==> src/rtl/aes_pkg.sv <==
// Shared definitions for the AES block feeder: block geometry and issue FSM states.
package aes_pkg;
  localparam int AES_BLK_W = 128;
  localparam int AES_BYTES = 16;

  typedef enum logic [1:0] {IDLE, ISSUE, GAP} issue_state_t;
endpackage

==> src/rtl/aes_byte_assembler.sv <==
// Fill side of the packer: collects bytes MSB-first into a 128-bit block and flags completion.
module aes_byte_assembler
  import aes_pkg::*;
#(
  parameter int DATA_W = 8
) (
  input  logic                 clk,
  input  logic                 rst,
  input  logic                 in_vld,
  input  logic [DATA_W-1:0]    in_data,
  input  logic                 in_last,
  input  logic                 take,
  output logic                 blk_avail,
  output logic [AES_BLK_W-1:0] blk_data,
  output logic                 blk_last,
  output logic [3:0]           blk_pad,
  output logic                 full,
  output logic                 fill_busy
);

  logic [3:0]           fcnt;
  logic [AES_BLK_W-1:0] buf_q;
  logic [AES_BLK_W-1:0] buf_nxt;
  logic                 full_q;
  logic                 last_q;
  logic [3:0]           pad_q;
  logic                 cmp_now;

  // The first byte of a block clears the buffer, so unwritten tail bytes are already zero-padded.
  always_comb begin
    buf_nxt = (fcnt == 4'd0) ? '0 : buf_q;
    buf_nxt[AES_BLK_W-1-DATA_W*fcnt -: DATA_W] = in_data;
    cmp_now = in_vld && ((fcnt == 4'd15) || in_last);
  end

  // A block completing this cycle is offered directly so it can reach hold on the same edge.
  assign blk_avail = full_q || cmp_now;
  assign blk_data  = full_q ? buf_q  : buf_nxt;
  assign blk_last  = full_q ? last_q : in_last;
  assign blk_pad   = full_q ? pad_q  : 4'd15 - fcnt;
  assign full      = full_q;
  assign fill_busy = full_q || (fcnt != 4'd0);

  always_ff @(posedge clk) begin
    if (!rst) begin
      fcnt   <= 4'd0;
      buf_q  <= '0;
      full_q <= 1'b0;
      last_q <= 1'b0;
      pad_q  <= 4'd0;
    end else begin
      if (in_vld) begin
        fcnt  <= cmp_now ? 4'd0 : fcnt + 4'd1;
        buf_q <= buf_nxt;
      end
      if (cmp_now && !take) begin
        full_q <= 1'b1;
        last_q <= in_last;
        pad_q  <= 4'd15 - fcnt;
      end else if (take) begin
        full_q <= 1'b0;
      end
    end
  end

endmodule

==> src/rtl/aes_block_packer.sv <==
// Byte-stream to AES block feeder: fill buffer, hold buffer and an issue FSM with watchdog.
module aes_block_packer
  import aes_pkg::*;
#(
  parameter int TIMEOUT_CYCLES = 64
) (
  input  logic                 clk,
  input  logic                 rst,
  input  logic                 s_valid,
  input  logic [7:0]           s_data,
  input  logic                 s_last,
  output logic                 s_ready,
  output logic [AES_BLK_W-1:0] blk_data,
  output logic                 blk_start,
  output logic                 blk_last,
  output logic [3:0]           blk_pad,
  input  logic                 core_done,
  output logic                 busy,
  output logic                 err_timeout
);

  localparam int WD_W = $clog2(TIMEOUT_CYCLES + 1);

  issue_state_t         state, state_nxt;
  logic                 rdy_en;
  logic                 xfer;
  logic                 take;
  logic                 load;
  logic                 timeout_hit;
  logic                 wd_expire;
  logic [WD_W-1:0]      wd;

  logic                 fa_avail;
  logic [AES_BLK_W-1:0] fa_data;
  logic                 fa_last;
  logic [3:0]           fa_pad;
  logic                 fa_full;
  logic                 fa_busy;

  logic                 hold_vld;
  logic [AES_BLK_W-1:0] hold_data;
  logic                 hold_last;
  logic [3:0]           hold_pad;

  assign s_ready = rdy_en && !fa_full;
  assign xfer    = s_valid && s_ready;

  aes_byte_assembler #(.DATA_W(8)) u_asm (
    .clk       (clk),
    .rst       (rst),
    .in_vld    (xfer),
    .in_data   (s_data),
    .in_last   (s_last),
    .take      (take),
    .blk_avail (fa_avail),
    .blk_data  (fa_data),
    .blk_last  (fa_last),
    .blk_pad   (fa_pad),
    .full      (fa_full),
    .fill_busy (fa_busy)
  );

  // Hold is free when empty or when IDLE is moving it into the core this same edge.
  assign take      = fa_avail && (!hold_vld || (state == IDLE));
  assign wd_expire = (wd == WD_W'(TIMEOUT_CYCLES - 1));

  always_comb begin
    state_nxt   = state;
    load        = 1'b0;
    timeout_hit = 1'b0;
    case (state)
      IDLE: begin
        if (hold_vld) begin
          state_nxt = ISSUE;
          load      = 1'b1;
        end
      end
      ISSUE: begin
        if (core_done) begin
          state_nxt = GAP;
        end else if (wd_expire) begin
          state_nxt   = GAP;
          timeout_hit = 1'b1;
        end
      end
      GAP:     state_nxt = IDLE;
      default: state_nxt = IDLE;
    endcase
  end

  always_ff @(posedge clk) begin
    if (!rst) begin
      state       <= IDLE;
      rdy_en      <= 1'b0;
      wd          <= '0;
      err_timeout <= 1'b0;
      hold_vld    <= 1'b0;
      hold_data   <= '0;
      hold_last   <= 1'b0;
      hold_pad    <= 4'd0;
      blk_data    <= '0;
      blk_last    <= 1'b0;
      blk_pad     <= 4'd0;
    end else begin
      state  <= state_nxt;
      rdy_en <= 1'b1;
      wd     <= (state == ISSUE) ? wd + WD_W'(1) : '0;
      if (timeout_hit) err_timeout <= 1'b1;
      if (take) begin
        hold_vld  <= 1'b1;
        hold_data <= fa_data;
        hold_last <= fa_last;
        hold_pad  <= fa_pad;
      end else if (load) begin
        hold_vld <= 1'b0;
      end
      if (load) begin
        blk_data <= hold_data;
        blk_last <= hold_last;
        blk_pad  <= hold_pad;
      end
    end
  end

  assign blk_start = (state == ISSUE);
  assign busy      = fa_busy || hold_vld || (state != IDLE);

endmodule
==> config.mk <==
export PLATFORM = ihp-sg13g2
export DESIGN_NAME = aes_block_packer
export DESIGN_NICKNAME = d
export VERILOG_FILES = /design/src/rtl/aes_pkg.sv /design/src/rtl/aes_byte_assembler.sv /design/src/rtl/aes_block_packer.sv
export SDC_FILE = /design/constraint.sdc
export NUM_CORES = 1
export LEC_CHECK = 0
export BUFFER_PORTS_ARGS = -buffer_cell sg13g2_buf_1
export CAP_MARGIN = 20
export CORE_ASPECT_RATIO = 0.7
export CORE_MARGIN = 20
export CORE_UTILIZATION = 53
export CTS_CLUSTER_SIZE = 8
export DETAILED_ROUTE_END_ITERATION = 6
export PLACE_DENSITY_LB_ADDON = 0.3
export SLEW_MARGIN = 20
export SYNTH_ARGS = -nofsm -noshare
export SYNTH_HDL_FRONTEND = slang
export SYNTH_SLANG_ARGS = --single-unit
==> constraint.sdc <==
create_clock -name clk -period 2.9 [get_ports clk]
set_clock_uncertainty 0.05 [all_clocks]
set_input_delay 0.58 -clock clk [delete_from_list [all_inputs] [get_ports clk]]
set_output_delay 0.58 -clock clk [all_outputs]
set_load 0.01 [all_outputs]
Yosys cells after proc, flatten, opt, wreduce, memory -nomap -nowiden. Index checks and enable logic that the tools add are counted.

Equality and inequality tests: 5. Add/sub/neg operators: 5. Mux-type cells: 20. Shift operators: 2. Reduce and logical (&&, ||, !) cells: 22.

Operators with widths (number): $mux 128 (2); $shift 8x34->135 const A (1); $shiftx 8x34->135 (1); $bwmux 128 (1); $neg 32->34 (1); $mux 1 (11); $mux 4 (2); $sub 7x7->8 const A (1); $add 7x1->7 const B (1); $eq 7x6->1 const B (1); $logic_or 1x1->1 (6); $mux 2 (3); $reduce_bool 2->1 (3); $logic_and 1x1->1 (5); $add 4x1->4 const B (1); $eq 4x4->1 const B (1); $logic_not 4->1 (1); $pmux 2 s2 (1); $reduce_and 2->1 (2); $reduce_bool 4->1 (1); $sub 4x4->4 const A (1); $logic_not 1->1 (3); $ne 3x1->1 const B (1); $eq 2x1->1 const B (1); other kinds (2) (2).

Input bits: 13. Word-level logic and storage cells: 70. Register bits: 416.

Depth between registers and ports, before layout. Gate-level depths: netlist of run 1.

Word-level depth: 9. Mapped depth: 9. Depth with buffers taken out: 4.

Hierarchy. From an unflattened synthesis of run 1, not the netlist that was laid out.

Cells, all modules: 2413. Area total of the unflattened synthesis: 40056.5 sq um.

Modules (own cells, without submodules): aes_block_packer (area an instance 23632.6 sq um, cells an instance 1239, sequential area each 13618.9 sq um, instances 1); aes_byte_assembler (area an instance 16423.9 sq um, cells an instance 1174, sequential area each 6760.5 sq um, instances 1).

Worst setup path before layout of run 1. OpenSTA, ideal clock, no wires.

Kind: input to register. From: in s_last. To: reg hold_data[88]. Data required time: 2.720 ns. Data arrival time: 1.304 ns. Cell stages on the path: 8. Setup time: 0.130 ns. Slack: 1.416 ns. Path through: buf_1 nor2_1 a221oi_1 buf_4 buf_16 buf_16 and3_1 nor3_2.

Longest elaborated chain between the ends: 4.

RTL lines: from (decl) (line aes_block_packer.sv:11) `input logic s_last,`; $logic_or 1x1->1 (line aes_byte_assembler.sv:33) `cmp_now = in_vld && ((fcnt == 4'd15) || in_last);`; $logic_and 1x1->1 (line aes_byte_assembler.sv:33); $logic_or 1x1->1 (line aes_byte_assembler.sv:37) `assign blk_avail = full_q || cmp_now;`; $logic_and 1x1->1 (line aes_block_packer.sv:64) `assign take = fa_avail && (!hold_vld || (state == IDLE));`; to (signal assigned) (line aes_block_packer.sv:111) `hold_data <= fa_data;`; to (decl) (line aes_block_packer.sv:41) `logic [AES_BLK_W-1:0] hold_data;`.

No other way between the ends. A chain may end at the register's enable or synchronous reset.

Worst setup path in the final report of run 1.
From: reg u_asm.fcnt[3]. To: reg hold_data[20].

Longest elaborated chain between the ends: 5. Elaborated cells on any way between the ends: 13. Classes of those cells: add/sub (2); eq/ne (1); shift (2); mux (3); reduce/logical (5).

RTL lines: from (decl) (line aes_byte_assembler.sv:21) `logic [3:0] fcnt;`; from (signal assigned) (line aes_byte_assembler.sv:53) `fcnt <= cmp_now ? 4'd0 : fcnt + 4'd1;`; $sub 7x7->8 or $eq 4x4->1 (tied branches) (line aes_byte_assembler.sv:32, aes_byte_assembler.sv:33); $neg 32->34 or $logic_or 1x1->1 (tied branches) (line aes_byte_assembler.sv:32, aes_byte_assembler.sv:33); $shiftx 8x34->135 (tied with other cells) (line aes_byte_assembler.sv:32) `buf_nxt[AES_BLK_W-1-DATA_W*fcnt -: DATA_W] = in_data;`; $bwmux 128 or $logic_or 1x1->1 (tied branches) (line aes_byte_assembler.sv:32, aes_byte_assembler.sv:37); $mux 128 or $logic_and 1x1->1 (tied branches) (line aes_byte_assembler.sv:38, aes_block_packer.sv:64).

Parallel ways exist; a longest one is shown, timed or not.

==> results of run 1 <==
worst max-delay path by stage:
| stage | from | depth (start not counted) | endpoint | slack (ns) |
|---|---|---|---|---|
| 2_1_floorplan | s_last | 8 | hold_data[88] | 1.42 |
| 3_3_place_gp | s_valid | 6 | u_asm.buf_q[31] | 0.85 |
| 3_5_place_dp | s_valid | 8 | u_asm.buf_q[99] | 0.80 |
| 4_1_cts | u_asm.fcnt[2] | 5 | busy | 0.87 |
| 5_1_grt | u_asm.fcnt[3] | 8 | hold_data[20] | 0.73 |
| 6_report | u_asm.fcnt[3] | 8 | hold_data[20] | 0.88 |
sequential cells by signal (all words and copies together) (netlist names):
| name | count |
|---|---|
| hold_pad | 4 |
| blk_data | 128 |
| hold_data | 128 |
| u_asm.fcnt | 4 |
| hold_last | 1 |
| u_asm.full | 1 |
| hold_vld | 1 |
| u_asm.last_q | 1 |
| wd | 7 |
| blk_pad | 4 |
| u_asm.pad_q | 4 |
| rdy_en | 1 |
| u_asm.buf_q | 128 |
| state | 2 |
| blk_last | 1 |
| err_timeout | 1 |
metal layers:
metal	vias to the layer above	GRT usage	part of all wire
Metal2	7105	0.244	0.50
Metal1	7942	-	-
Metal4	10	0.00182	0.040
Metal5	-	0	0.0012
Metal3	473	0.169	0.46
final cells by class:
type	instances	area (sq um)
Sequential cell	416	20400
Tie cell	416	3020
Timing Repair Buffer	379	2770
Inverter	20	109
Multi-Input combinational cell	1285	13900
Clock buffer	65	2950
Fill cell	3282	25100
through the flow:
step	hold WS [ns]	utilization
finish	0.239	0.632
global route	0.259	0.632
CTS	0.241	0.632
detailed placement	0.233	0.589
global placement	0.226	0.589
floorplan	0.225	-
power breakdown:
group	internal (mW)	switching (mW)
registers	7.90	0.0416
clock network	3.25	1.67
logic	0.143	0.371
critical path, stage by stage, from the launching register on:
cell      delay [ns]
dfrbpq_1        0.24
nand4_1         0.34
a221oi_1        0.24
buf_2           0.21
buf_1           0.17
buf_1           0.19
buf_1           0.23
o21ai_1         0.13
a21oi_2         0.08
logic make-up after synthesis:
| family | after synthesis |
|---|---|
| compound gates | 562 |
| simple gates | 554 |
| flops | 416 |
| buf+inv | 253 |
| mux | 161 |
| xor+xnor | 8 |
| other cells | 1 |
cell usage in the layout, fill, tap and decap left out:
cell type	Yosys	routed
nor3_2	27	27
nor2b_1	18	18
a221oi_1	3	3
or4_1	4	4
buf_2	50	9
nand2b_1	31	31
nor3_1	20	20
o21ai_1	204	204
nand3_1	27	27
dfrbpq_1	416	416
nand3b_1	4	4
and3_1	22	22
nor2_1	82	82
nor2_2	1	1
xnor2_1	6	6
or2_1	6	6
nand4_1	4	4
nor4_2	5	5
a22oi_1	117	117
a21o_1	6	6
buf_16	11	65
or3_1	9	9
mux2_1	161	161
and2_1	168	168
a21oi_1	152	152
a21oi_2	80	80
nor4_1	6	6
xor2_1	2	2
tiehi	1	416
inv_1	20	20
buf_1	117	370
nand2_1	120	120
==> impl_metrics.csv, run 1 <==
group,metric,value,unit
floorplan,initial_core_util,0.546,
logic_synthesis,netlist_top_cells_count,"dfrbpq_1 (416), o21ai_1 (204), and2_1 (168), mux2_1 (161), a21oi_1 (152)",
logic_synthesis,synth_ff_type,"dfrbpq_1",
logic_synthesis,synth_cells,1955,
floorplan,die_w,357,um
sta,worst_slew_pin_slew,0.772,ns
logic_synthesis,synthTopCellsByArea,"dfrbpq_1 (55%), mux2_1 (7.8%), o21ai_1 (5.0%)",
worst_hold_path,min_from,"err_timeout",
clocking,cts_root_buf,"buf_16",
placement,dp.cells,2516,
logic_synthesis,seq_area_frac_synth,0.547,
power_and_ir_drop,p_total,13.4,mW
worst_setup_path,cp-start-kind,"flip-flop",
worst_setup_path,cp.required,3.00,ns
logic_synthesis,syn_area,37300,sq um
worst_hold_path,hp-class,"reg -> reg",
placement,io_buffers,149,
clocking,cts_buffers,61,
logic_synthesis,synth_cell_type_count,34,
routing,ant_nets,0,
worst_setup_path,r2r_cells,8,
logic_synthesis,synth-simple-area-share,0.136,
worst_hold_path,hold_depth,2,
logic_synthesis,yosysTopAreaCellShare,0.547,
placement,gp_congestion,0.509,
worst_setup_path,crit_fanout,8,
logic_synthesis,avgSynthCellArea,19.1,sq um
sta,rsz0062_at_grt,"no",
routing,drc,0,
sta,finalSetupViolCount,0,
final_layout,fin_cells,2581,
power_and_ir_drop,p_leak,1830,nW
grt,grt_pass1_vias,16000,
final_layout,drive_gt1_frac,0.0725,
worst_setup_path,rr_endpoint,"hold_data[20]",
final_layout,diodes,0,
logic_synthesis,yosysTopAreaCell,"dfrbpq_1",
grt,grt_use_total,0.102,
logic_synthesis,synth.mux.area_fraction,0.0784,
clocking,clock-sinks,416,
worst_setup_path,r2r_start,"u_asm.fcnt[3]",
logic_synthesis,synth_warnings,1,
worst_hold_path,min_to,"err_timeout",
routing,vias,15500,
sta,period_needed,2.02,ns
floorplan,die_h,262,um
worst_setup_path,worst_ep_arrival_time,2.12,ns
sta,period_share,0.696,
power_and_ir_drop,p_per_area,310,nW/um^2
power_and_ir_drop,ir_drop,0.0192,V
routing,wirelength,74.2,mm
placement,dp_slack,0.801,ns
sta,finalHoldViolations,0,
clocking,cts_hold_buf,0,
routing,wl_metal3,33.8,mm
grt,grt_pass1_wl,114,mm
grt,antenna_found_initial,0,
worst_setup_path,crit_type,"reg -> reg",
sta,setup_slack,0.880,ns
logic_synthesis,synth_compound_area_frac,0.155,
routing,metal4_wirelength,2.99,mm
floorplan,taps,0,
floorplan,rows,57,
logic_synthesis,synth.most_common_cell,"dfrbpq_1",
clocking,cts.repair.resized,0,
floorplan,dieArea,93500,sq um
logic_synthesis,synth_xor_area_frac,0.00311,
sta,max_freq,495,MHz
clocking,clk_latency,0.28,ns
final_layout,layout.nets,2592,
logic_synthesis,synth_seq_cells,416,
placement,dp_hpwl,57.0,mm
sta,report.final.slew_viol_count,0,
logic_synthesis,synth_comb_area_leader,"compound AO/OA/AOI/OAI gates",
clocking,clock_path_buffers,3,
floorplan,io_pins,150,
clocking,clkTransAtPathRegs,0.02,ns
sta,fanout_violations,0,
sta,slew_headroom,0.692,
worst_setup_path,reg2reg_setup_slack,0.88,ns
final_layout,syn2layout_area_growth,15.7,%
grt,grt_max_degree,9,
routing,wl_metal2,37.3,mm
grt,gr-total-overflow,0,
worst_setup_path,endpoint_kind,"flip-flop",
clocking,h-tree-depth,3,
routing,drt_iter0_markers,968,
routing,firstDrtPassIters,5,
floorplan,fp.coreArea,68300,sq um
routing,via_per_inst,6.02,
outcome,outcome,"finished clean",
placement,post_dp_cell_area,40200,sq um
sta,tns,0,ns
final_layout,stdcell_area,43100,sq um
clocking,cts_setup_buffers,0,
routing,wl_per_cell,28.8,um
clocking,cts_tree,"built",
flow_run,maxCapViolations,0,
Note: power is estimated with default switching activity, not from simulation.
==> inputs of run 2 (changes only) <==
==> constraint.sdc (replaced) <==
create_clock -name clk -period 2.1 [get_ports clk]
set_clock_uncertainty 0.05 [all_clocks]
set_input_delay 0.42 -clock clk [delete_from_list [all_inputs] [get_ports clk]]
set_output_delay 0.42 -clock clk [all_outputs]
set_load 0.01 [all_outputs]
==> run 2 against run 1 <==
Net effect: power grew 38%; sequential power grew 39%; first-iteration DRC count shrank 14%; register-to-register slack lost 0.68 ns; worst setup slack lost 0.68 ns; final cell count grew 1.2%; non-clock buffer count grew 32; combinational power grew 41%; wire length grew 0.14%.
==> impl_metrics.csv, run 2 (synthesized netlist as in run 1, its figures left out) <==
group,metric,value,unit
clocking,cts_hold_buf,0,
clocking,cts.repair.resized,0,
worst_setup_path,reg2reg_setup_slack,0.20,ns
floorplan,initial_core_util,0.546,
final_layout,n_fill_cell,3289,
worst_setup_path,r2r_cells,6,
sta,period_share,0.903,
worst_setup_path,crit_buf_inv,2,
clocking,cts_tree,"built",
final_layout,top_regs,"blk_data (128), hold_data (128), u_asm.buf_q (128)",
worst_setup_path,crit_fanout,8,
worst_hold_path,min_to,"err_timeout",
placement,dp_hpwl,56.4,mm
placement,dp.cells,2548,
floorplan,taps,0,
worst_hold_path,hp-class,"reg -> reg",
placement,io_buffers,149,
sta,period_needed,1.90,ns
routing,firstDrtPassIters,5,
grt,busiest_layer,"Metal2",
floorplan,dieArea,93500,sq um
final_layout,regArea,20400,sq um
floorplan,rows,57,
grt,gr-total-overflow,0,
final_layout,diodes,0,
final_layout,layout.nets,2624,
placement,gp_congestion,0.517,
routing,wl_per_cell,28.5,um
sta,rsz0062_at_grt,"no",
worst_setup_path,worst_ep_arrival_time,2.01,ns
grt,use_metal3,0.172,
worst_setup_path,path_cells,"buf_2 -> buf_1 -> nor2b_1 -> a21oi_1 -> o21ai_1 -> a21oi_1",
worst_setup_path,cp-start-kind,"flip-flop",
flow_run,maxCapViolations,0,
clocking,clock_path_buffers,3,
worst_setup_path,crit_type,"reg -> reg",
grt,grt_util_metal2,0.243,
clocking,h-tree-depth,3,
routing,vias,15500,
routing,ant_nets,0,
worst_setup_path,r2r_start,"u_asm.fcnt[1]",
sta,finalHoldViolations,0,
sta,worst_slew_pin_slew,0.522,ns
worst_setup_path,cp.required,2.21,ns
placement,dp_slack,0.243,ns
sta,fanout_violations,0,
worst_hold_path,hold_depth,2,
worst_setup_path,max_stage_delay,0.41,ns
worst_setup_path,slowest_stage,"a21oi_1",
worst_setup_path,endpoint_kind,"flip-flop",
grt,grt_pass1_wl,115,mm
final_layout,fin_cells,2613,
clocking,cts_root_buf,"buf_16",
floorplan,io_pins,150,
clocking,clock-sinks,416,
grt,grt_max_degree,9,
sta,setup_slack,0.204,ns
power_and_ir_drop,p_leak,1810,nW
clocking,cts_buffers,61,
final_layout,multiInputGateArea,13900,sq um
clocking,clkTransAtPathRegs,0.03,ns
routing,wirelength,74.3,mm
sta,max_freq,527,MHz
placement,post_dp_cell_area,40500,sq um
sta,report.final.slew_viol_count,0,
sta,tns,0,ns
routing,drc,0,
grt,grt_use_total,0.103,
worst_setup_path,rr_endpoint,"u_asm.buf_q[99]",
worst_setup_path,path_delay_family,"compound AO/OA/AOI/OAI gates",
final_layout,syn2layout_area_growth,16.6,%
routing,via_per_inst,5.94,
floorplan,fp.coreArea,68300,sq um
final_layout,stdcell_area,43500,sq um
grt,grt_pass1_vias,16100,
worst_setup_path,cp_common_cell,"a21oi_1",
outcome,outcome,"finished clean",
routing,drt_iter0_markers,832,
clocking,cts_setup_buffers,0,
final_layout,drive_gt1_frac,0.0788,
sta,finalSetupViolCount,0,
power_and_ir_drop,p_per_area,426,nW/um^2
final_layout,final_cell_mix,"dfrbpq_1 (416), tiehi (416), buf_1 (383)",
sta,whs,0.236,ns
worst_hold_path,min_from,"err_timeout",
final_layout,fin_util,0.637,
clocking,clk_latency,0.29,ns
sta,slew_headroom,0.792,
grt,use_metal4,0.00272,
floorplan,die_w,357,um
power_and_ir_drop,ir_drop,0.00943,V
floorplan,die_h,262,um
grt,antenna_found_initial,0,
power_and_ir_drop,p_total,18.5,mW
-- run 2: cell count changes in the layout (fill, tap and decap cells not counted) --
| cell | delta |
|---|---|
| buf_4 | +3 |
| buf_1 | +13 |
| buf_8 | +4 |
| buf_2 | +12 |
-- run 2: power breakdown --
group / switching (mW) / internal [mW] / total (mW)
registers: 0.0557 / 10.9 / 11.0
clock network: 2.34 / 4.49 / 6.83
logic: 0.513 / 0.210 / 0.723
-- run 2: tightest hold or removal path, stage by stage (launching register included) --
cell and delay [ns]:
dfrbpq_1 0.17, a21oi_1 0.05, nor2_1 0.03
-- run 2: final cells by class --
type	instances	share of cell area
sequential	416	0.469
timing repair buffer	411	0.0715
multi-input combinational	1285	0.320
inverter	20	0.00250
tie	416	0.0694
clock buffer	65	0.0678
-- run 2: per-layer routing --
metal	vias to the layer above	routed length, um
Metal1	7999	-
Metal2	7086	37400
Metal5	-	96
Metal4	13	2490
Metal3	418	34300
-- run 2: worst max-delay path by stage --
stage	startpoint	end	slack, ns	depth (start not counted)
4_1_cts	u_asm.fcnt[2]	busy	0.25	5
3_5_place_dp	s_valid	u_asm.buf_q[121]	0.24	6
2_1_floorplan	s_last	hold_data[88]	0.78	8
5_1_grt	u_asm.fcnt[1]	u_asm.buf_q[121]	0.11	7
3_3_place_gp	s_valid	u_asm.buf_q[115]	0.28	6
6_report	u_asm.fcnt[1]	u_asm.buf_q[99]	0.20	6
==> inputs of run 3 (changes only) <==
--- a/config.mk
+++ b/config.mk
@@ -9,7 +9,7 @@
 export CAP_MARGIN = 20
 export CORE_ASPECT_RATIO = 0.7
 export CORE_MARGIN = 20
-export CORE_UTILIZATION = 53
+export CORE_UTILIZATION = 45
 export CTS_CLUSTER_SIZE = 8
 export DETAILED_ROUTE_END_ITERATION = 6
 export PLACE_DENSITY_LB_ADDON = 0.3
==> run 3 against run 2 <==
Net effect: critical path depth increased by 1; critical endpoint is now u_asm.buf_q[18]; die area increased by 15%; worst setup slack improved by 0.12 ns; final cell count increased by 0.19%; non-clock buffer count increased by 5; power about the same; core utilization decreased by 11 points; worst hold slack got worse by 0.0015 ns; clock power about the same; register-to-register slack improved by 0.12 ns; largest cell class unchanged; first-iteration DRC count increased by 6.5%; maximum frequency increased by 6.5%.
==> impl_metrics.csv, run 3 (synthesized netlist as in run 1, its figures left out) <==
group,metric,value,unit
sta,finalSetupViolCount,0,
power_and_ir_drop,pwr-share-seq,0.592,
routing,drc,0,
placement,io_buffers,149,
sta,slew_headroom,0.789,
worst_setup_path,crit_fanout,8,
routing,metal4_wirelength,2.13,mm
routing,via_per_inst,5.91,
final_layout,n_fill_cell,4410,
power_and_ir_drop,p_sw_frac,0.157,
sta,max_freq,561,MHz
power_and_ir_drop,ir_drop,0.00843,V
clocking,cts_tree,"built",
routing,wl_per_cell,28.4,um
power_and_ir_drop,p_switching,2.90,mW
floorplan,die_w,384,um
routing,drt_iter0_markers,886,
grt,grt_pass1_wl,114,mm
worst_setup_path,path_delay_family,"buffers and inverters",
final_layout,top_regs,"blk_data (128), hold_data (128), u_asm.buf_q (128)",
clocking,clock-sinks,416,
worst_setup_path,max_stage_delay,0.29,ns
clocking,cts.repair.resized,0,
power_and_ir_drop,p_per_area,426,nW/um^2
floorplan,die_h,281,um
worst_setup_path,worst_ep_arrival_time,1.89,ns
clocking,clock_path_buffers,3,
worst_setup_path,cp.required,2.20,ns
grt,grt_max_degree,9,
grt,grt_pass1_vias,16100,
power_and_ir_drop,p_leak,2650,nW
sta,finalHoldViolations,0,
grt,grt_use_total,0.0886,
sta,fanout_violations,0,
floorplan,rows,63,
routing,wl_metal3,34.8,mm
final_layout,regArea,20400,sq um
worst_setup_path,crit_type,"reg -> reg",
final_layout,layout.nets,2629,
routing,ant_nets,0,
sta,worst_slew_pin_slew,0.529,ns
final_layout,final_cell_mix,"dfrbpq_1 (416), tiehi (416), buf_1 (393)",
worst_setup_path,endpoint_kind,"flip-flop",
clocking,clkTransAtPathRegs,0.02,ns
final_layout,multiInputGateArea,13900,sq um
sta,rsz0062_at_grt,"no",
power_and_ir_drop,p_clk_frac,0.369,
routing,wirelength,74.4,mm
placement,dp_hpwl,57.2,mm
floorplan,initial_core_util,0.456,
worst_setup_path,slowest_stage,"buf_1",
sta,whs,0.235,ns
clocking,cts_hold_buf,0,
clocking,cts_root_buf,"buf_16",
final_layout,syn2layout_area_growth,16.6,%
power_and_ir_drop,p_int,15.6,mW
grt,antenna_found_initial,0,
placement,gp_congestion,0.493,
final_layout,drive_gt1_frac,0.0768,
sta,period_share,0.848,
grt,gr-total-overflow,0,
floorplan,taps,0,
sta,report.final.slew_viol_count,0,
clocking,cts_setup_buffers,0,
routing,vias,15500,
worst_setup_path,cp-start-kind,"flip-flop",
outcome,outcome,"finished clean",
floorplan,fp.coreArea,81800,sq um
power_and_ir_drop,p_comb_frac,0.039,
routing,firstDrtPassIters,5,
worst_setup_path,path_cells,"buf_2 -> buf_1 -> nor4_2 -> buf_1 -> a21oi_1 -> o21ai_1 -> a21oi_1",
clocking,h-tree-depth,3,
worst_setup_path,crit_buf_inv,3,
clocking,cts_buffers,61,
floorplan,io_pins,150,
routing,wl_metal2,37.5,mm
floorplan,dieArea,108000,sq um
sta,tns,0,ns
clocking,clk_latency,0.29,ns
flow_run,maxCapViolations,0,
final_layout,diodes,0,
sta,period_needed,1.78,ns
worst_hold_path,hp-class,"reg -> reg",
run 3: cell types whose count changed in the layout (fill, tap and decap cells not counted), sizes merged:
cell | previous run | this run
buf | 476 | 481
run 3: routing by layer:
layer,share of wire,vias up,GRT usage
Metal4,0.029,2,0.000232
Metal2,0.50,7106,0.207
Metal5,0.000081,-,0
Metal3,0.47,364,0.152
Metal1,-,8009,-
run 3: worst register-to-register path, stage by stage (launching register included):
cell and delay (ns):
dfrbpq_1 0.22, buf_2 0.14, buf_1 0.17, nor4_2 0.24
buf_1 0.29, a21oi_1 0.25, o21ai_1 0.19, a21oi_1 0.10
run 3: final timing paths:
path	startpoint	endpoint	slack (ns)	depth (start not counted)
max reg2reg	u_asm.fcnt[0]	u_asm.buf_q[18]	0.32	7
min	err_timeout	err_timeout	0.23	2
min reg2reg	err_timeout	err_timeout	0.23	2
max	u_asm.fcnt[0]	u_asm.buf_q[18]	0.32	7
run 3: layout make-up:
type / instances / area share
clock buffer: 65 / 0.0678
inverter: 20 / 0.00250
multi-input combinational: 1285 / 0.320
sequential: 416 / 0.469
tie: 416 / 0.0694
timing repair buffer: 416 / 0.0715
run 3: per-stage QoR:
stage          setup slack [ns]   util  std cells  power [mW]  cell area [sq um]
5_1_grt                   0.195  0.531       2618        19.0              43500
3_5_place_dp              0.302  0.495       2553        11.7              40500
2_1_floorplan             0.776      -       2370        11.6              40300
3_3_place_gp              0.354  0.495       2552        11.7              40500
6_report                  0.319  0.531       2618        18.5              43500
4_1_cts                   0.318  0.531       2618        18.6              43500
run 3: power by group through the flow:
stage	Combinational [mW]	Sequential, mW	Clock (mW)
2_1_floorplan	0.567	11.0	0
3_3_place_gp	0.687	11.0	0
3_5_place_dp	0.700	11.0	0
4_1_cts	0.703	11.0	6.91
5_1_grt	0.799	11.0	7.19
6_report	0.719	11.0	6.84
